File: src/rtl/ball_split_scheduler_if.sv
// Handshake bundle between the hit/collision logic, the ball split scheduler
// and the array of ball trajectory instances it loads.
interface ball_split_scheduler_if #(
  parameter int NUM_SLOTS = 8,
  parameter int SLOT_W    = 3
);
  logic                   startOfFrame;
  logic                   start_level;
  logic                   hit_valid;
  logic [SLOT_W-1:0]      hit_slot;
  logic [10:0]            hit_x;
  logic [10:0]            hit_y;
  logic                   hit_ready;
  logic                   load_valid;
  logic [SLOT_W-1:0]      load_slot;
  logic [10:0]            load_x;
  logic [10:0]            load_y;
  logic [10:0]            load_xspeed;
  logic [10:0]            load_yspeed;
  logic [1:0]             load_size;
  logic [NUM_SLOTS-1:0]   slot_active;
  logic [2*NUM_SLOTS-1:0] slot_size;
  logic                   overflow;
  logic                   all_cleared;

  // The scheduler side.
  modport slave (
    input  startOfFrame, start_level, hit_valid, hit_slot, hit_x, hit_y,
    output hit_ready, load_valid, load_slot, load_x, load_y, load_xspeed,
           load_yspeed, load_size, slot_active, slot_size, overflow, all_cleared
  );

  // The side that reports hits and consumes load commands.
  modport master (
    output startOfFrame, start_level, hit_valid, hit_slot, hit_x, hit_y,
    input  hit_ready, load_valid, load_slot, load_x, load_y, load_xspeed,
           load_yspeed, load_size, slot_active, slot_size, overflow, all_cleared
  );
endinterface

File: src/rtl/ball_split_scheduler.sv
// Spawns, splits and removes bouncing balls across a pool of trajectory slots,
// and reports when every ball of the level has been destroyed.
module ball_split_scheduler #(
  parameter int NUM_SLOTS    = 8,
  parameter int SLOT_W       = 3,
  parameter int MAX_SIZE     = 3,
  parameter int START_X      = 100,
  parameter int START_Y      = 50,
  parameter int START_XSPEED = 64,
  parameter int SPLIT_XSPEED = 96,
  parameter int SPLIT_YSPEED = 200
) (
  input  logic                 clk,
  input  logic                 reset,
  ball_split_scheduler_if.slave bus
);

  localparam logic [10:0] X0      = 11'(START_X);
  localparam logic [10:0] Y0      = 11'(START_Y);
  localparam logic [10:0] XS0     = 11'(START_XSPEED);
  localparam logic [10:0] XS_POS  = 11'(SPLIT_XSPEED);
  localparam logic [10:0] XS_NEG  = 11'(-SPLIT_XSPEED);
  localparam logic [10:0] YS_NEG  = 11'(-SPLIT_YSPEED);
  localparam logic [1:0]  SMALLEST = 2'(MAX_SIZE);

  typedef enum logic [2:0] {IDLE, SPAWN, RUN, LOAD_A, LOAD_B, KILL, CLEAR} state_t;

  state_t                 state_q, state_d;
  logic [NUM_SLOTS-1:0]   active_q, active_d;
  logic [2*NUM_SLOTS-1:0] size_q, size_d;
  logic [SLOT_W-1:0]      hslot_q, hslot_d;
  logic [10:0]            hx_q, hx_d;
  logic [10:0]            hy_q, hy_d;
  logic [1:0]             csize_q, csize_d;
  logic                   lvalid_q, lvalid_d;
  logic [SLOT_W-1:0]      lslot_q, lslot_d;
  logic [10:0]            lx_q, lx_d;
  logic [10:0]            ly_q, ly_d;
  logic [10:0]            lxs_q, lxs_d;
  logic [10:0]            lys_q, lys_d;
  logic [1:0]             lsize_q, lsize_d;
  logic                   ovf_q, ovf_d;
  logic                   clr_q, clr_d;

  logic                   hit_in_range;
  logic [SLOT_W:0]        hit_base;
  logic [1:0]             hit_size;
  logic                   free_found;
  logic [SLOT_W-1:0]      free_idx;
  logic [SLOT_W:0]        free_base;

  assign hit_in_range = {1'b0, bus.hit_slot} < (SLOT_W+1)'(NUM_SLOTS);
  assign hit_base     = {bus.hit_slot, 1'b0};
  assign hit_size     = size_q[hit_base +: 2];
  assign free_base    = {free_idx, 1'b0};

  // Lowest-index dead slot becomes the home of the second child.
  always_comb begin
    free_found = 1'b0;
    free_idx   = '0;
    for (int i = NUM_SLOTS - 1; i >= 0; i--) begin
      if (!active_q[i]) begin
        free_found = 1'b1;
        free_idx   = SLOT_W'(i);
      end
    end
  end

  always_comb begin
    state_d  = state_q;
    active_d = active_q;
    size_d   = size_q;
    hslot_d  = hslot_q;
    hx_d     = hx_q;
    hy_d     = hy_q;
    csize_d  = csize_q;
    lvalid_d = 1'b0;
    lslot_d  = lslot_q;
    lx_d     = lx_q;
    ly_d     = ly_q;
    lxs_d    = lxs_q;
    lys_d    = lys_q;
    lsize_d  = lsize_q;
    ovf_d    = 1'b0;
    clr_d    = 1'b0;

    unique case (state_q)
      IDLE: begin
        if (bus.start_level) begin
          state_d     = SPAWN;
          lvalid_d    = 1'b1;
          lslot_d     = '0;
          lx_d        = X0;
          ly_d        = Y0;
          lxs_d       = XS0;
          lys_d       = '0;
          lsize_d     = '0;
          active_d    = '0;
          active_d[0] = 1'b1;
          size_d      = '0;
        end
      end

      SPAWN: state_d = RUN;

      // Load outputs are registered, so child A is issued on the accepting edge.
      RUN: begin
        if (bus.hit_valid && hit_in_range && active_q[bus.hit_slot]) begin
          hslot_d = bus.hit_slot;
          hx_d    = bus.hit_x;
          hy_d    = bus.hit_y;
          if (hit_size == SMALLEST) begin
            state_d = KILL;
          end else begin
            state_d               = LOAD_A;
            csize_d               = hit_size + 2'd1;
            size_d[hit_base +: 2] = hit_size + 2'd1;
            lvalid_d              = 1'b1;
            lslot_d               = bus.hit_slot;
            lx_d                  = bus.hit_x;
            ly_d                  = bus.hit_y;
            lxs_d                 = XS_NEG;
            lys_d                 = YS_NEG;
            lsize_d               = hit_size + 2'd1;
          end
        end
      end

      LOAD_A: begin
        state_d = LOAD_B;
        if (free_found) begin
          lvalid_d               = 1'b1;
          lslot_d                = free_idx;
          lx_d                   = hx_q;
          ly_d                   = hy_q;
          lxs_d                  = XS_POS;
          lys_d                  = YS_NEG;
          lsize_d                = csize_q;
          active_d[free_idx]     = 1'b1;
          size_d[free_base +: 2] = csize_q;
        end else begin
          ovf_d = 1'b1;
        end
      end

      LOAD_B: state_d = RUN;

      KILL: begin
        active_d[hslot_q] = 1'b0;
        state_d           = (active_d == '0) ? CLEAR : RUN;
      end

      CLEAR: begin
        if (bus.startOfFrame) begin
          clr_d   = 1'b1;
          state_d = IDLE;
        end
      end

      default: state_d = IDLE;
    endcase
  end

  always_ff @(posedge clk) begin
    if (reset) begin
      state_q  <= IDLE;
      active_q <= '0;
      size_q   <= '0;
      hslot_q  <= '0;
      hx_q     <= '0;
      hy_q     <= '0;
      csize_q  <= '0;
      lvalid_q <= 1'b0;
      lslot_q  <= '0;
      lx_q     <= '0;
      ly_q     <= '0;
      lxs_q    <= '0;
      lys_q    <= '0;
      lsize_q  <= '0;
      ovf_q    <= 1'b0;
      clr_q    <= 1'b0;
    end else begin
      state_q  <= state_d;
      active_q <= active_d;
      size_q   <= size_d;
      hslot_q  <= hslot_d;
      hx_q     <= hx_d;
      hy_q     <= hy_d;
      csize_q  <= csize_d;
      lvalid_q <= lvalid_d;
      lslot_q  <= lslot_d;
      lx_q     <= lx_d;
      ly_q     <= ly_d;
      lxs_q    <= lxs_d;
      lys_q    <= lys_d;
      lsize_q  <= lsize_d;
      ovf_q    <= ovf_d;
      clr_q    <= clr_d;
    end
  end

  assign bus.hit_ready   = (state_q == RUN);
  assign bus.load_valid  = lvalid_q;
  assign bus.load_slot   = lslot_q;
  assign bus.load_x      = lx_q;
  assign bus.load_y      = ly_q;
  assign bus.load_xspeed = lxs_q;
  assign bus.load_yspeed = lys_q;
  assign bus.load_size   = lsize_q;
  assign bus.slot_active = active_q;
  assign bus.slot_size   = size_q;
  assign bus.overflow    = ovf_q;
  assign bus.all_cleared = clr_q;

endmodule
File: src/flat_wrapper.sv
// flat-port wrapper written by rule: the top's interface ports become plain ports
module ball_split_scheduler_flat 
#(
  parameter int NUM_SLOTS    = 8,
  parameter int SLOT_W       = 3,
  parameter int MAX_SIZE     = 3,
  parameter int START_X      = 100,
  parameter int START_Y      = 50,
  parameter int START_XSPEED = 64,
  parameter int SPLIT_XSPEED = 96,
  parameter int SPLIT_YSPEED = 200
)
  (clk, reset, bus_startOfFrame, bus_start_level, bus_hit_valid, bus_hit_slot, bus_hit_x, bus_hit_y, bus_hit_ready, bus_load_valid, bus_load_slot, bus_load_x, bus_load_y, bus_load_xspeed, bus_load_yspeed, bus_load_size, bus_slot_active, bus_slot_size, bus_overflow, bus_all_cleared);
  ball_split_scheduler_if #(.NUM_SLOTS(NUM_SLOTS), .SLOT_W(SLOT_W)) bus_i ();
  input  logic clk;
  input  logic reset;
  input wire logic [$bits(bus_i.startOfFrame)-1:0] bus_startOfFrame;
  input wire logic [$bits(bus_i.start_level)-1:0] bus_start_level;
  input wire logic [$bits(bus_i.hit_valid)-1:0] bus_hit_valid;
  input wire logic [$bits(bus_i.hit_slot)-1:0] bus_hit_slot;
  input wire logic [$bits(bus_i.hit_x)-1:0] bus_hit_x;
  input wire logic [$bits(bus_i.hit_y)-1:0] bus_hit_y;
  output wire logic [$bits(bus_i.hit_ready)-1:0] bus_hit_ready;
  output wire logic [$bits(bus_i.load_valid)-1:0] bus_load_valid;
  output wire logic [$bits(bus_i.load_slot)-1:0] bus_load_slot;
  output wire logic [$bits(bus_i.load_x)-1:0] bus_load_x;
  output wire logic [$bits(bus_i.load_y)-1:0] bus_load_y;
  output wire logic [$bits(bus_i.load_xspeed)-1:0] bus_load_xspeed;
  output wire logic [$bits(bus_i.load_yspeed)-1:0] bus_load_yspeed;
  output wire logic [$bits(bus_i.load_size)-1:0] bus_load_size;
  output wire logic [$bits(bus_i.slot_active)-1:0] bus_slot_active;
  output wire logic [$bits(bus_i.slot_size)-1:0] bus_slot_size;
  output wire logic [$bits(bus_i.overflow)-1:0] bus_overflow;
  output wire logic [$bits(bus_i.all_cleared)-1:0] bus_all_cleared;
  assign bus_i.startOfFrame = bus_startOfFrame;
  assign bus_i.start_level = bus_start_level;
  assign bus_i.hit_valid = bus_hit_valid;
  assign bus_i.hit_slot = bus_hit_slot;
  assign bus_i.hit_x = bus_hit_x;
  assign bus_i.hit_y = bus_hit_y;
  assign bus_hit_ready = bus_i.hit_ready;
  assign bus_load_valid = bus_i.load_valid;
  assign bus_load_slot = bus_i.load_slot;
  assign bus_load_x = bus_i.load_x;
  assign bus_load_y = bus_i.load_y;
  assign bus_load_xspeed = bus_i.load_xspeed;
  assign bus_load_yspeed = bus_i.load_yspeed;
  assign bus_load_size = bus_i.load_size;
  assign bus_slot_active = bus_i.slot_active;
  assign bus_slot_size = bus_i.slot_size;
  assign bus_overflow = bus_i.overflow;
  assign bus_all_cleared = bus_i.all_cleared;
  ball_split_scheduler #(.NUM_SLOTS(NUM_SLOTS), .SLOT_W(SLOT_W), .MAX_SIZE(MAX_SIZE), .START_X(START_X), .START_Y(START_Y), .START_XSPEED(START_XSPEED), .SPLIT_XSPEED(SPLIT_XSPEED), .SPLIT_YSPEED(SPLIT_YSPEED)) u_core (.clk(clk), .reset(reset), .bus(bus_i));
endmodule
File: config.mk
export PLATFORM = asap7
export DESIGN_NAME = ball_split_scheduler_flat
export DESIGN_NICKNAME = d
export VERILOG_FILES = /design/src/rtl/ball_split_scheduler_if.sv /design/src/rtl/ball_split_scheduler.sv /design/src/flat_wrapper.sv
export SDC_FILE = /design/constraint.sdc
export NUM_CORES = 1
export LEC_CHECK = 0
export BUFFER_PORTS_ARGS = -buffer_cell BUFx3_ASAP7_75t_R
export CAP_MARGIN = 20
export CORE_ASPECT_RATIO = 0.8
export CORE_MARGIN = 3
export CORE_UTILIZATION = 45
export CORNER = WC
export CTS_CLUSTER_DIAMETER = 50
export DETAILED_ROUTE_END_ITERATION = 8
export GPL_TIMING_DRIVEN = 0
export HOLD_SLACK_MARGIN = 10.0
export PLACE_DENSITY = 0.71
export SYNTH_ARGS = -nofsm -noshare
export SYNTH_HDL_FRONTEND = slang
export SYNTH_SLANG_ARGS = --single-unit
File: constraint.sdc
# times in ps, capacitances in fF
create_clock -name clk -period 495 [get_ports clk]
set_input_delay 99 -clock clk [delete_from_list [all_inputs] [get_ports clk]]
set_output_delay 99 -clock clk [all_outputs]
set_load 2 [all_outputs]
==> reports/qor.txt, run 1 <==
status: complete, but fails checks
failing checks: setup timing
chip height: 17.96 um
Worst path max stage delay: 87 ps
Clk pwr share: 13.8%
io pins: 107
most frequent cells in the layout: BUFx3, INVx1, BUFx2, DFFHQNx1, OA211x2
Worst Path Buf+Inv: 2
Yosys cell types: 36
leakage: 1375 nW
synthesis-to-finish area growth: 20.65%
Seq cells post-synth: 87
Data required, critical path: 570 ps
global-route wire length before repair: 3.446 mm
Crit path max-delay family: compound AO/OA/AOI/OAI gates
Final GP Congestion: 0.6029
Max Fclk: 1971 MHz
via count: 6,763
P_int: 608.8 uW
VDD IR max: 0.003237 V
clock-pin slew on the worst setup and hold paths: 43 ps
DP Wirelength: 1.759 mm
Hold Buf Count CTS: 0
Power Density: 9800 nW/um2
final slew viol count: 0
Cell Rows: 43
WHS: 23.36 ps
CTS tree: built
min cycle time layout: 507.4 ps
Sw Share: 35.89%
RSZ-0062 raised after global routing: yes
layout cell share with drive strength beyond 1: 46.64%
PnR worst setup slack: -12.38 ps
Clk Tree Root Cell: BUFx4
CTS Buf Count: 9
Chip Width: 20.95 um
Final Core Density: 56.13%
# port buffers: 95
Clock Sinks: 87
Hold Crit Class: input pin to flip-flop
CP Launch Type: flip-flop
Iter 0 DRT Violations: 178
Synth warnings: 1
final net count: 844
Routed WL: 2.346 mm
crit share post-route: 102.5%
Final Hold Fails: 0
Final Setup Violations: 28
largest net degree at the start of global routing: 16
fin area: 97.12 um2
Synth Cell Area: 80.50 um2
drt pass-1 iters: 4
Tot Pwr: 951.8 uW
Post-DP Area: 92.32 um2
setup TNS: -136.3 ps
CP max stage cell: DFFHQNx1
H-tree levels: 3
CP Max Fanout: 5
Setup Skew: 7.463 ps
ANT cells: 0
Worst EP arrival: 582 ps
Initial Util: 46.52%
GR Overflow Total: 0
Inst Count DP: 883
number of fill cells in the layout: 921
Least-Margin Pin Slew: 98.85 ps
Total GRT Usage: 7.278%
CP endpoint kind: flip-flop
clk buf depth: 2
share of power burned in registers: 29.0%
Psw: 341.6 uW
Cell Chain, Critical Path: BUFx6f > OR4x1 > OR5x1 > AO21x2 > AO21x2 > BUFx6f > OA211x2 > AOI211x1
# Max-Cap Violations: 0
CP Class: flip-flop to flip-flop
Clk Latency, worst-skew pair: 99 ps
commonest non-fill, non-tap cell in the layout: BUFx3
vias in the first global route: 6,035
Layout Cells excl Fill: 905
fraction of registers with async set or reset after synthesis: 0%
drt wl/cell: 2.592 um
Seq/Total Area, Yosys: 31.52%
Comb power frac: 57.2%
syn avg cell area: 0.1162 um2
worst rel slew slack: 69.11%
vias per inst: 7.473
DIE AREA: 376.4 um2
drt drc: 0
Synth Instances: 693
core area: 173.0 um2
antenna-violating nets left: 0
pre-CTS WS: -106.9 ps
Top FF cell, synth: DFFHQNx1
registers in the layout (all words and copies together) (netlist names), 2 cells and up:
| name | count |
|---|---|
| u_core.bus.load_size | 2 |
| u_core.bus.load_slot | 3 |
| u_core.bus.load_x | 11 |
| u_core.bus.load_xspeed | 3 |
| u_core.bus.load_y | 11 |
| u_core.bus.slot_active | 8 |
| u_core.bus.slot_size | 16 |
| u_core.csize_q | 2 |
| u_core.hslot_q | 3 |
| u_core.hx_q | 11 |
| u_core.hy_q | 11 |
| u_core.state_q | 3 |
per-layer routing:
layer,wire (um),share of wire (%),track usage [%]
M4,378,16,4.278
M5,127,5.4,2.631
M7,0,0,0
M2,839,36,16.04
M6,0,0,0
M3,1000,43,12.83
cell type report:
| type | instances | area (um2) | share of cell area (%) |
|---|---|---|---|
| tie | 10 | 0.4374 | 0.4504 |
| clock inverter | 3 | 0.4957 | 0.5104 |
| buffer | 97 | 8.865 | 9.128 |
| tap | 86 | 2.508 | 2.582 |
| clock buffer | 13 | 2.114 | 2.177 |
| timing repair buffer | 133 | 11.91 | 12.27 |
| sequential | 87 | 25.37 | 26.12 |
| inverter | 103 | 4.578 | 4.714 |
| multi-input combinational | 373 | 40.84 | 42.05 |
worst reg2reg max path: cells and delay by family, from the launching register on:
kind,cells,stage delay [ps]
and+or+nand+nor,2,131
DFF,1,87
buffers and inverters,2,74
AOI/OAI and AO/OA,4,192
worst paths after layout:
| path | start | to | slack (ps) | cells past startpoint |
|---|---|---|---|---|
| worst min register to register | u_core.bus.load_xspeed[9] | u_core.bus.load_xspeed[9] | 88 | 1 |
| worst max register to register | u_core.bus.slot_active[4] | u_core.bus.slot_size[5] | -12 | 8 |
| worst max-delay path | u_core.bus.slot_active[4] | u_core.bus.slot_size[5] | -12 | 8 |
| worst min-delay path | bus_startOfFrame | u_core.bus.all_cleared | 23 | 2 |
repair_timing:
item,4_1_cts,5_1_grt
pin swaps,24,19
gates resized for setup,38,17
gates cloned,6,1
setup buffers,23,8
endpoints found under the setup margin,70,63
kinds of logic (layout without fill, tap and decap cells):
group                     Yosys count  count (layout)  share of synthesized area [%]
buffers and inverters             232             349                          18.31
and+or+nand+nor                   162             162                          18.13
AOI/OAI and AO/OA                 206             206                          30.99
xor gates and xnor gates            5               5                         0.9962
other                               1              10                        0.05434
DFF                                87              87                          31.52
power by group through the flow:
stage	clock (mW)	sequential, mW	combinational [mW]
3_5_place_dp	0	0.288	0.497
2_1_floorplan	0	0.283	0.374
3_3_place_gp	0	0.288	0.493
5_1_grt	0.137	0.279	0.572
4_1_cts	0.132	0.276	0.525
6_report	0.131	0.276	0.545
cell usage after synthesis (4+ instances only):
| master | n | area [um2] |
|---|---|---|
| INVx1 | 102 | 4.461 |
| BUFx2 | 95 | 6.926 |
| DFFHQNx1 | 87 | 25.37 |
| OA211x2 | 67 | 7.815 |
| NAND2x1 | 50 | 4.374 |
| AO21x1 | 44 | 3.849 |
| BUFx3 | 28 | 2.449 |
| AO221x1 | 27 | 3.937 |
| OR3x1 | 27 | 2.362 |
| AND2x2 | 25 | 2.187 |
| AND3x1 | 21 | 1.837 |
| OA21x2 | 18 | 1.837 |
| NOR2x1 | 14 | 1.225 |
| AO22x1 | 12 | 1.575 |
| AOI211x1 | 12 | 2.100 |
| OR4x1 | 8 | 0.8165 |
| AO32x1 | 7 | 0.8165 |
| AND4x1 | 6 | 0.6124 |
| AOI221x1 | 6 | 1.225 |
| OR2x2 | 6 | 0.5249 |
| BUFx6f | 5 | 0.7290 |
| AOI21x1 | 4 | 0.4666 |
| XNOR2x2 | 4 | 0.6415 |
No activity file was read; power rests on OpenSTA's default activity.
==> run 2, diff against run 1 <==
--- a/config.mk
+++ b/config.mk
@@ -15,7 +15,8 @@
 export DETAILED_ROUTE_END_ITERATION = 8
 export GPL_TIMING_DRIVEN = 0
 export HOLD_SLACK_MARGIN = 10.0
-export PLACE_DENSITY = 0.71
+export PLACE_DENSITY = 0.69
+export RECOVER_POWER = 100
 export SYNTH_ARGS = -nofsm -noshare
 export SYNTH_HDL_FRONTEND = slang
 export SYNTH_SLANG_ARGS = --single-unit
==> constraint.sdc (replaced) <==
# times in ps, capacitances in fF
create_clock -name clk -period 540 [get_ports clk]
set_input_delay 108 -clock clk [delete_from_list [all_inputs] [get_ports clk]]
set_output_delay 108 -clock clk [all_outputs]
set_load 2 [all_outputs]
==> run 2 against run 1 <==
Effect of this change:
- the run now ends clean
- sequential power shrank 7%
- via count grew 2.2%
- hold slack better by 9.1 ps
- worst setup slack improved by 16 ps
- power is 12% lower
- critical path type unchanged
- largest cell class unchanged
==> reports/qor.txt, run 2 (synthesized netlist as in run 1, its figures left out) <==
H-tree levels: 3 (unchanged)
# Max-Cap Violations: 0 (unchanged)
Most common cell on crit path: AO221x1
synthesis-to-finish area growth: 18.22%
global-route wire length before repair: 3.388 mm (-1.7%)
Comb power frac: 54.9% (-2.3 points)
Crit path max-delay family: compound AO/OA/AOI/OAI gates
Layout Cells excl Fill: 915 (+1.1%)
final net count: 854 (+1.2%)
Psw: 303.4 uW (-11%)
Iter 0 DRT Violations: 248 (+39%)
drt drc: 0 (unchanged)
min cycle time layout: 536.6 ps (+29.18 ps)
clock-pin slew on the worst setup and hold paths: 45 ps (about the same)
VDD IR max: 0.003691 V (+14%)
pre-CTS WS: -86.70 ps (+20.25 ps)
Setup Skew: 8.327 ps (+0.8645 ps)
Data required, critical path: 620 ps (+50 ps)
most frequent cells in the layout: BUFx2, INVx1, DFFHQNx1, OA211x2, BUFx3
core area: 173.0 um2 (unchanged)
CP max stage cell: DFFHQNx1
commonest non-fill, non-tap cell in the layout: BUFx2
ANT cells: 0 (unchanged)
CTS tree: built
Final Hold Fails: 0 (unchanged)
final slew viol count: 0 (unchanged)
share of power burned in registers: 30.7% (+1.7 points)
Clk Tree Root Cell: BUFx4
Cell Rows: 43 (unchanged)
Clock Sinks: 87 (unchanged)
# port buffers: 95 (unchanged)
max reg flops: 16 (unchanged)
Worst path max stage delay: 101 ps (+14 ps)
via count: 6,915 (+2.2%)
Chip Width: 20.95 um (unchanged)
Clk pwr share: 14.4% (+0.6 points)
CP Class: flip-flop to flip-flop
PnR worst setup slack: 3.447 ps (+15.82 ps)
hold path start: bus_startOfFrame
Routed WL: 2.311 mm (-1.5%)
status: completed
Final Setup Violations: 0 (-100%)
Max Fclk: 1864 MHz (-5.4%)
drt wl/cell: 2.526 um (-2.6%)
Clk Latency, worst-skew pair: 101 ps (+2 ps)
largest net degree at the start of global routing: 16 (unchanged)
Hold Buf Count CTS: 0 (unchanged)
Post-DP Area: 91.71 um2 (-0.66%)
Inst Count DP: 883 (unchanged)
Tot Pwr: 835.6 uW (-12%)
number of fill cells in the layout: 977 (+6.1%)
crit share post-route: 99.36% (-3.1 points)
DP Wirelength: 1.772 mm (+0.70%)
antenna-violating nets left: 0 (unchanged)
Reg2Reg Setup Slack: 3 ps (+16 ps)
chip height: 17.96 um (unchanged)
drt pass-1 iters: 4 (unchanged)
CP Launch Type: flip-flop
fin area: 95.16 um2 (-2.0%)
worst hold endpoint: u_core.bus.all_cleared
hold depth: 2 (unchanged)
Initial Util: 46.52% (unchanged)
Power Density: 8781 nW/um2 (-10%)
Cell Chain, Critical Path: AND2x2 > AO21x1 > AO221x1 > OR4x1 > AOI21x1 > BUFx6f > BUFx3 > AO221x1 > OA211x2 > BUFx2
layout cell share with drive strength beyond 1: 46.56% (-0.080 points)
io pins: 107 (unchanged)
Worst Path Buf+Inv: 3 (+1)
Sw Share: 36.31% (+0.42 points)
clk buf depth: 2 (unchanged)
CTS Buf Count: 9 (unchanged)
worst reg2reg endpoint: u_core.bus.load_y[6]
P_int: 530.9 uW (-13%)
Reg2Reg Launch Point: u_core.bus.slot_size[6]
DIE AREA: 376.4 um2 (unchanged)
cells on worst reg2reg path: 10 (+2)
Total GRT Usage: 7.115% (-0.16 points)
vias per inst: 7.557 (+1.1%)
vias in the first global route: 5,997 (-0.63%)
Final GP Congestion: 0.5802 (-3.8%)
Hold Crit Class: input pin to flip-flop
CP Max Fanout: 6 (+1)
leakage: 1309 nW (-4.8%)
CP endpoint kind: flip-flop
worst rel slew slack: 69.33% (+0.22 points)
GR Overflow Total: 0 (unchanged)
WHS: 32.50 ps (+9.147 ps)
Worst EP arrival: 617 ps (+35 ps)
Least-Margin Pin Slew: 98.16 ps (-0.6907 ps)
==> run 2: cell count changes in the layout (fill, tap and decap cells not counted), sizes merged <==
cell     delta
INV         +1
CKINVDC     -1
BUF        +10
==> run 2: power by group through the flow <==
stage	combinational [mW]	clock, mW	sequential [mW]
2_1_floorplan	0.334	0	0.260
3_3_place_gp	0.444	0	0.263
3_5_place_dp	0.446	0	0.264
4_1_cts	0.454	0.121	0.256
5_1_grt	0.482	0.126	0.259
6_report	0.458	0.121	0.257
==> run 2: metal layers <==
metal | part of all wire, % | track usage [%] | wire [um]
M3 | 43 | 12.68 | 1001
M5 | 5.2 | 2.610 | 121
M6 | 0 | 0 | 0
M7 | 0 | 0 | 0
M2 | 37 | 15.99 | 844
M4 | 15 | 3.615 | 344
==> run 2: worst reg2reg max path, stage delays in order, from the launching register on <==
cell and delay (ps):
DFFHQNx1 101, AND2x2 42, AO21x1 34, AO221x1 65
OR4x1 79, AOI21x1 28, BUFx6f 35, BUFx3 36
AO221x1 31, OA211x2 39, BUFx2 27
==> run 2: worst max path at each step <==
stage	start	end	slack, ps	cells past startpoint
6_report	u_core.bus.slot_size[6]	u_core.bus.load_y[6]	3	10
5_1_grt	u_core.bus.slot_size[6]	u_core.bus.load_x[0]	-2	10
4_1_cts	u_core.bus.slot_active[4]	u_core.bus.load_slot[1]	-9	9
3_5_place_dp	bus_hit_slot[1]	u_core.bus.load_slot[1]	-87	11
3_3_place_gp	bus_hit_slot[1]	u_core.bus.load_slot[1]	-82	11
2_1_floorplan	bus_hit_slot[1]	u_core.bus.slot_size[0]	3	10
==> run 2: cell type report <==
class / instances / area [um2] / area share (%)
Tap cell: 86 / 2.508 / 2.635
Multi-Input combinational cell: 373 / 40.47 / 42.53
Timing Repair Buffer: 111 / 8.690 / 9.131
Clock inverter: 3 / 0.3062 / 0.3217
Buffer: 129 / 10.72 / 11.26
Tie cell: 10 / 0.4374 / 0.4596
Sequential cell: 87 / 25.37 / 26.66
Clock buffer: 13 / 2.114 / 2.222
Inverter: 103 / 4.549 / 4.780
==> run 2: what timing repair did <==
item                                    CTS  global route
endpoints found under the setup margin   59            63
pin swaps                                 1             4
setup buffers                             4            10
resized for setup                        11            14
hold endpoints to repair                  0             0
gates cloned                              0             2
==> run 2: through the flow <==
| step | setup TNS, ps | util [%] |
|---|---|---|
| final | 0 | 55.00 |
| after global routing | -5.139 | 55.00 |
| after CTS | -112.2 | 54.74 |
| after detailed placement | -4069 | 53.00 |
| after global placement | -3887 | 53.00 |
| after floorplan | 0 | - |
